## src/rtl/serial_add_seq_pkg.sv

```systemverilog
// Shared state encoding for the bit-serial adder sequencer.
package serial_add_seq_pkg;

  typedef enum logic [1:0] {
    ST_IDLE = 2'd0,
    ST_RUN  = 2'd1,
    ST_DONE = 2'd2
  } state_e;

endpackage

```

## src/rtl/serial_add_seq_fa_cell.sv

```systemverilog
// One-bit full adder built from two half adders and an OR on their carries.
module half_adder (
  output logic s,
  output logic co,
  input  logic a,
  input  logic b
);
  assign s  = a ^ b;
  assign co = a & b;
endmodule

module fa_cell (
  output logic s,
  output logic co,
  input  logic a,
  input  logic b,
  input  logic ci
);
  logic s0, c0, c1;

  half_adder u_ha0 (.s(s0), .co(c0), .a(a),  .b(b));
  half_adder u_ha1 (.s(s),  .co(c1), .a(s0), .b(ci));

  assign co = c0 | c1;
endmodule

```

## src/rtl/serial_add_seq.sv

```systemverilog
// Bit-serial adder: one shared full-adder cell processes the operands LSB first,
// one bit per clock, under a start/busy/done handshake.
module serial_add_seq
  import serial_add_seq_pkg::*;
#(
  parameter int unsigned WIDTH = 8
) (
  input  logic             clk,
  input  logic             rst,
  input  logic             start,
  input  logic [WIDTH-1:0] a,
  input  logic [WIDTH-1:0] b,
  output logic             busy,
  output logic             done,
  output logic [WIDTH-1:0] sum,
  output logic             cout
);

  localparam int unsigned CNT_W = $clog2(WIDTH + 1);

  state_e           state_q, state_d;
  logic [WIDTH-1:0] a_sh_q, a_sh_d;
  logic [WIDTH-1:0] b_sh_q, b_sh_d;
  logic [WIDTH-1:0] sum_q, sum_d;
  logic [CNT_W-1:0] cnt_q, cnt_d;
  logic             carry_q, carry_d;
  logic             cout_q, cout_d;
  logic             s_bit, c_next;

  fa_cell u_fa (
    .s (s_bit),
    .co(c_next),
    .a (a_sh_q[0]),
    .b (b_sh_q[0]),
    .ci(carry_q)
  );

  always_comb begin
    state_d = state_q;
    a_sh_d  = a_sh_q;
    b_sh_d  = b_sh_q;
    sum_d   = sum_q;
    cnt_d   = cnt_q;
    carry_d = carry_q;
    cout_d  = cout_q;
    unique case (state_q)
      ST_IDLE: begin
        if (start) begin
          a_sh_d  = a;
          b_sh_d  = b;
          carry_d = 1'b0;
          cnt_d   = '0;
          state_d = ST_RUN;
        end
      end
      ST_RUN: begin
        // Shift-and-or form keeps the sum insertion legal for WIDTH=1.
        sum_d   = (sum_q >> 1) | (WIDTH'(s_bit) << (WIDTH - 1));
        a_sh_d  = a_sh_q >> 1;
        b_sh_d  = b_sh_q >> 1;
        carry_d = c_next;
        cnt_d   = cnt_q + CNT_W'(1);
        if (cnt_q == CNT_W'(WIDTH - 1)) begin
          cout_d  = c_next;
          state_d = ST_DONE;
        end
      end
      ST_DONE: state_d = ST_IDLE;
      default: state_d = ST_IDLE;
    endcase
  end

  always_ff @(posedge clk) begin
    if (rst) begin
      state_q <= ST_IDLE;
      a_sh_q  <= '0;
      b_sh_q  <= '0;
      sum_q   <= '0;
      cnt_q   <= '0;
      carry_q <= 1'b0;
      cout_q  <= 1'b0;
    end else begin
      state_q <= state_d;
      a_sh_q  <= a_sh_d;
      b_sh_q  <= b_sh_d;
      sum_q   <= sum_d;
      cnt_q   <= cnt_d;
      carry_q <= carry_d;
      cout_q  <= cout_d;
    end
  end

  assign busy = (state_q == ST_RUN);
  assign done = (state_q == ST_DONE);
  assign sum  = sum_q;
  assign cout = cout_q;

endmodule

```

## config.mk

```make
export PLATFORM = ihp-sg13g2
export DESIGN_NAME = serial_add_seq
export DESIGN_NICKNAME = d
export VERILOG_FILES = /design/src/rtl/serial_add_seq_pkg.sv /design/src/rtl/serial_add_seq_fa_cell.sv /design/src/rtl/serial_add_seq.sv
export SDC_FILE = /design/constraint.sdc
export NUM_CORES = 1
export LEC_CHECK = 0
export ABC_AREA = 1
export BUFFER_PORTS_ARGS = -buffer_cell sg13g2_buf_2
export CAP_MARGIN = 20
export CORE_UTILIZATION = 40
export DETAILED_ROUTE_END_ITERATION = 10
export HOLD_SLACK_MARGIN = 0.02
export MAX_ROUTING_LAYER = Metal4
export PLACE_DENSITY = 0.73
export SYNTH_ARGS = -nofsm -noshare
export SYNTH_HDL_FRONTEND = slang
export SYNTH_SLANG_ARGS = --single-unit
```

## constraint.sdc

```tcl
create_clock -name clk -period 2.1 [get_ports clk]
set_clock_uncertainty 0.05 [all_clocks]
set_input_delay 0.105 -clock clk [delete_from_list [all_inputs] [get_ports clk]]
set_output_delay 0.105 -clock clk [all_outputs]
set_load 0.005 [all_outputs]
```

**After elaboration in Yosys (flattened, before gate mapping)**

Index checks and enable logic that the tools add are counted.

- ROM bits: 0
- Register bits after elaboration: 32
- Logic and storage cells: 35
- Latch bits: 0
- RAM bits: 0
- Memories: 0

- $add $sub $neg: 1
- Muxes and demuxes: 11
- Multiply operators: 0
- Div/mod/pow operators: 0
- Reductions and logical operators: 5
- Shift operators: 0
- Eq/ne operators: 5
- $lt $le $gt $ge: 0
- Bitwise operators: 6

Operator list:

| cell | count |
|---|---|
| $pmux W8 S2 | 2 |
| $mux W8 | 2 |
| $or A7 B8 Y8 | 1 |
| $pmux W4 S2 | 1 |
| $reduce_and A2 Y1 | 3 |
| $add A4 B1 Y4 const B | 1 |
| $eq A4 B3 Y1 const B | 1 |
| $mux W2 | 2 |
| $mux W4 | 1 |
| $pmux W2 S2 | 1 |
| $and A1 B1 Y1 | 2 |
| $eq A2 B1 Y1 const B | 1 |
| $eq A2 B2 Y1 const B | 1 |
| $logic_not A2 Y1 | 1 |
| $ne A2 B1 Y1 const B | 1 |
| $ne A2 B2 Y1 const B | 1 |
| $pmux W1 S2 | 1 |
| $reduce_bool A2 Y1 | 1 |
| $xor A1 B1 Y1 | 2 |
| $mux W1 | 1 |
| $or A1 B1 Y1 | 1 |

**Longest topological paths before layout**

- Depth in word-level cells: 4
- Mapped depth: 7
- Depth with buffers taken out: 7

**Hierarchy**

From an unflattened synthesis, not the netlist that was laid out.

- Cell total of the unflattened synthesis: 171
- Area, all modules: 2808.7 µm²

By module, submodules not included:

| module | times used | cells an instance | area an instance (µm²) |
|---|---|---|---|
| serial_add_seq | 1 | 162 | 2728.8 |
| half_adder | 2 | 3 | 27.2 |
| fa_cell | 1 | 3 | 25.4 |

**Worst setup path before layout**

Ideal clock, no wire load.

- Kind: register to register
- Start: register state_q[0]
- End: register a_sh_q[0]
- Path buffers: 1
- Required time: 1.925 ns
- Setup slack: 1.208 ns
- Cell stages (with the launch flop): 6
- Arrival: 0.717 ns
- Clock period less this slack: 0.892 ns
- Path through: dfrbpq_1 o21ai_1 inv_2 buf_4 o21ai_1 a21oi_1

- Word-level cells in the longest chain between the ends: 3

Ends and longest elaborated chain:

| what | RTL line | RTL |
|---|---|---|
| from (decl) | serial_add_seq.sv:21 | `state_e state_q, state_d;` |
| from (signal assigned) | serial_add_seq.sv:83 | `state_q <= state_d;` |
| $eq A2 B1 Y1 / $logic_not A2 Y1 (equally long branches) | serial_add_seq.sv:46 | `unique case (state_q)` |
| $reduce_bool A2 Y1 (no source line) / $ne A2 B2 Y1 (equally long branches) | n/a |  |
| $reduce_and A2 Y1 (no source line) | n/a |  |
| to (signal assigned) | serial_add_seq.sv:84 | `a_sh_q <= a_sh_d;` |
| to (decl) | serial_add_seq.sv:22 | `logic [WIDTH-1:0] a_sh_q, a_sh_d;` |

Parallel ways exist; a longest one is shown, timed or not.
A chain may end at the register's enable or synchronous reset.

**Final worst setup path**

- Start: register state_q[0]
- End: register a_sh_q[7]

The elaborated chain is that of the path after synthesis.

==> flow_summary_export.csv <==
group,metric,value,unit
worst_hold_path,hp-class,"in -> reg",
synthesis,yosys-top-cells-area,"dfrbpq_1 57%, a21oi_1 14%, o21ai_1 8.5%, nor2b_1 5.6%, nand2_1 4.7%",
sta,post-route-period-util,0.758,
synthesis,synth_mux_area_frac,0,
routing,route.detailed.drc,0,
critical_path,ff2ff_path_depth,7,
worst_hold_path,whs_path_depth,3,
synthesis,yosys.area.top_type,"dfrbpq_1",
critical_path,timing.rr.end,"a_sh_q[7]",
layout,nFillCells,402,
worst_hold_path,holdPathEnd,"b_sh_q[7]",
synthesis,synth_compound_area_frac,0.224,
floorplanning,die_h,118,um
critical_path,r2r-start,"state_q[0]",
layout,fin_area,0.00343,mm2
layout,drive_gt1_frac,0.157,
routing,ant_nets,0,
critical_path,cp_max_fo,8,
sta,slew_viol_final,0,
critical_path,crit_top_cell,"buf_1",
critical_path,critPathArrivalTime,1640,ps
synthesis,yosys_warnings,1,
floorplanning,tapCellCount,0,
clock_tree,cts_made_buffers,9,
synthesis,synth_area,0.00276,mm2
floorplanning,dieWidth,118,um
placement,dp.cells,238,
pwr,vdd_drop_max,0.00475,V
critical_path,cp.required,2150,ps
critical_path,ff2ff_setup_slack,510,ps
grt,antenna_found_initial,0,
synthesis,ys_ff_latch,32,
clock_tree,clk_pin_slew,40,ps
synthesis,syn_avg_cell_area,16.0,um2
synthesis,synth_comb_area_leader,"compound AO/OA/AOI/OAI gates",
routing,dr.first_iter.drc_count,70,
clock_tree,cts_buffer_depth,2,
sta,hold_violations,0,
routing,drt-total-wl,4.52,mm
layout,area_growth,24.1,%
pwr,p_per_area,375,mW/mm2
clock_tree,cts_num_sinks,32,
clock_tree,ctsHtreeMaxLevel,3,
critical_path,cpPeakStageDelay,380,ps
synthesis,seq_area_frac_synth,0.568,
floorplanning,row_count,21,
placement,dp_hpwl,3.53,mm
sta,maxSlewHeadroom,0.878,
floorplanning,die-area,0.0139,mm2
grt,overflow,0,
sta,period_needed,1590,ps
critical_path,cp_slowest_cell,"dlygate4sd3_1",
placement,port_buffers,29,
grt,grt_first_pass_wirelength,7.52,mm
layout,multiInputGateArea,0.00101,mm2
sta,setup_viol_count_final,0,
clock_tree,cts_setup_buffers,0,
sta,max_freq,628,MHz
layout,final_nets,270,
synthesis,syn_inst,173,
routing,dr.pass1.iters,4,
layout,stdcell_count,249,
sta,tightest_slew,306,ps
layout,final_cell_mix,"42 x a21oi_1, 32 x dfrbpq_1, 32 x tiehi",
pwr,p_leak,205,nW
worst_hold_path,hp-start,"b[7]",
critical_path,crit_buf_inv,4,
sta,rsz0062_at_grt,"false",
floorplanning,core-area,0.00655,mm2
sta,drv_fanout,0,
floorplanning,io-pin-count,30,
critical_path,setup.worst_path.end_class,"flip-flop",
synthesis,synth_top_area_frac,0.568,
run_status,outcome,"complete, no violations",
run,drv_cap,0,
clock_tree,clk_latency,220,ps
sta,setup_tns,0,ps
clock_tree,cts_root_buffer,"buf_4",
routing,wire_per_inst,18.2,um
routing,metal4_length,42,um
grt,first_global_vias,1344,
routing,dr_wl_metal3,2.00,mm
critical_path,worst_setup_path_start_kind,"flip-flop",
grt,grt_max_degree,9,
critical_path,cp_num_cells,7,
critical_path,criticalPathCategory,"reg -> reg",
layout,regArea,0.00157,mm2
layout,antennaDiodeCount,0,
routing,vias,1255,
floorplanning,initial_core_util,0.421,
synthesis,synth-xor-area-share,0.00526,
critical_path,path_delay_family,"buffers and inverters",
placement,place_congestion,0.568,
layout,final_common_cell,"a21oi_1",
routing,viasPerCell,5.04,
clock_tree,cts_tree,"built",
routing,drt-metal2-wl,2.48,mm
synthesis,synth_cell_types,15,
grt,grtUsageTotal,0.0677,
synthesis,synth-simple-area-share,0.136,
placement,post_dp_cell_area,0.00326,mm2
critical_path,path_cells,"o21ai_1 -> inv_2 -> buf_1 -> buf_1 -> nand3_1 -> a21oi_1 -> dlygate4sd3_1",
registers in the layout (all words and copies together), names as in the netlist:
register / count
state_q: 2
cout: 1
a_sh_q: 8
carry_q: 1
b_sh_q: 8
sum: 8
cnt_q: 4
kinds of logic (layout without fill, tap and decap cells):
family,count (synthesis),after routing
AO/OA/AOI/OAI,68,68
XOR/XNOR,1,1
buffers and inverters,25,70
flip-flops,32,32
other,1,32
AND/OR/NAND/NOR,46,46
how the worst max path moves through the flow:
stage / startpoint / end / slack, ps
3_3_place_gp: state_q[0] / b_sh_q[4] / 920
2_1_floorplan: state_q[0] / a_sh_q[0] / 1210
5_1_grt: state_q[0] / a_sh_q[7] / 340
4_1_cts: state_q[0] / a_sh_q[7] / 490
3_5_place_dp: state_q[0] / a_sh_q[5] / 820
6_report: state_q[0] / a_sh_q[7] / 510
stage by stage:
| step | hold slack [ps] | power (mW) | setup WS [ps] | utilization |
|---|---|---|---|---|
| detailed placement | 213 | 0.998 | 823 | 0.498 |
| floorplan | 108 | 0.959 | 1210 | - |
| CTS | 36.3 | 1.30 | 494 | 0.523 |
| finish | 38.5 | 1.28 | 508 | 0.523 |
| global route | 38.6 | 1.34 | 342 | 0.523 |
| global placement | 211 | 0.995 | 916 | 0.498 |
Yosys cell counts:
library cell / n
a21oi_1: 42
dfrbpq_1: 32
o21ai_1: 26
nand2_1: 18
nor2b_1: 17
inv_1: 14
nand3_1: 5
nor2_1: 5
buf_1: 4
buf_2: 4
buf_4: 2
inv_2: 1
nor3_1: 1
tiehi: 1
xnor2_1: 1
report_power, final:
group	switching [mW]	internal, mW	total (mW)
combinational	0.0588	0.0478	0.107
sequential	0.0142	0.870	0.884
clock	0.136	0.156	0.292
total	0.209	1.07	1.28
cell type report:
class                           instances  share of cell area
Sequential cell                        32               0.458
Clock buffer                            9              0.0381
Timing Repair Buffer                   46               0.118
Tie cell                               32              0.0678
Inverter                               15              0.0244
Multi-Input combinational cell        115               0.294
tightest hold or removal path, cell delays in order:
cell	delay, ps
buf_2	60
nand3_1	50
a21oi_1	60
repair_timing:
action / CTS / global route
endpoints found under the setup margin: 0 / 0
gates resized for setup: 0 / 0
hold endpoints to repair: 4 / 0
hold buffers: 2 / 0
metal layers:
metal | vias to the layer above | track usage | part of all wire
Metal4 | 0 | 0 | 0.0093
Metal5 | - | - | 0
Metal1 | 724 | - | -
Metal2 | 523 | 0.123 | 0.55
Metal3 | 8 | 0.0774 | 0.44
Note: power is estimated with default switching activity, not from simulation.
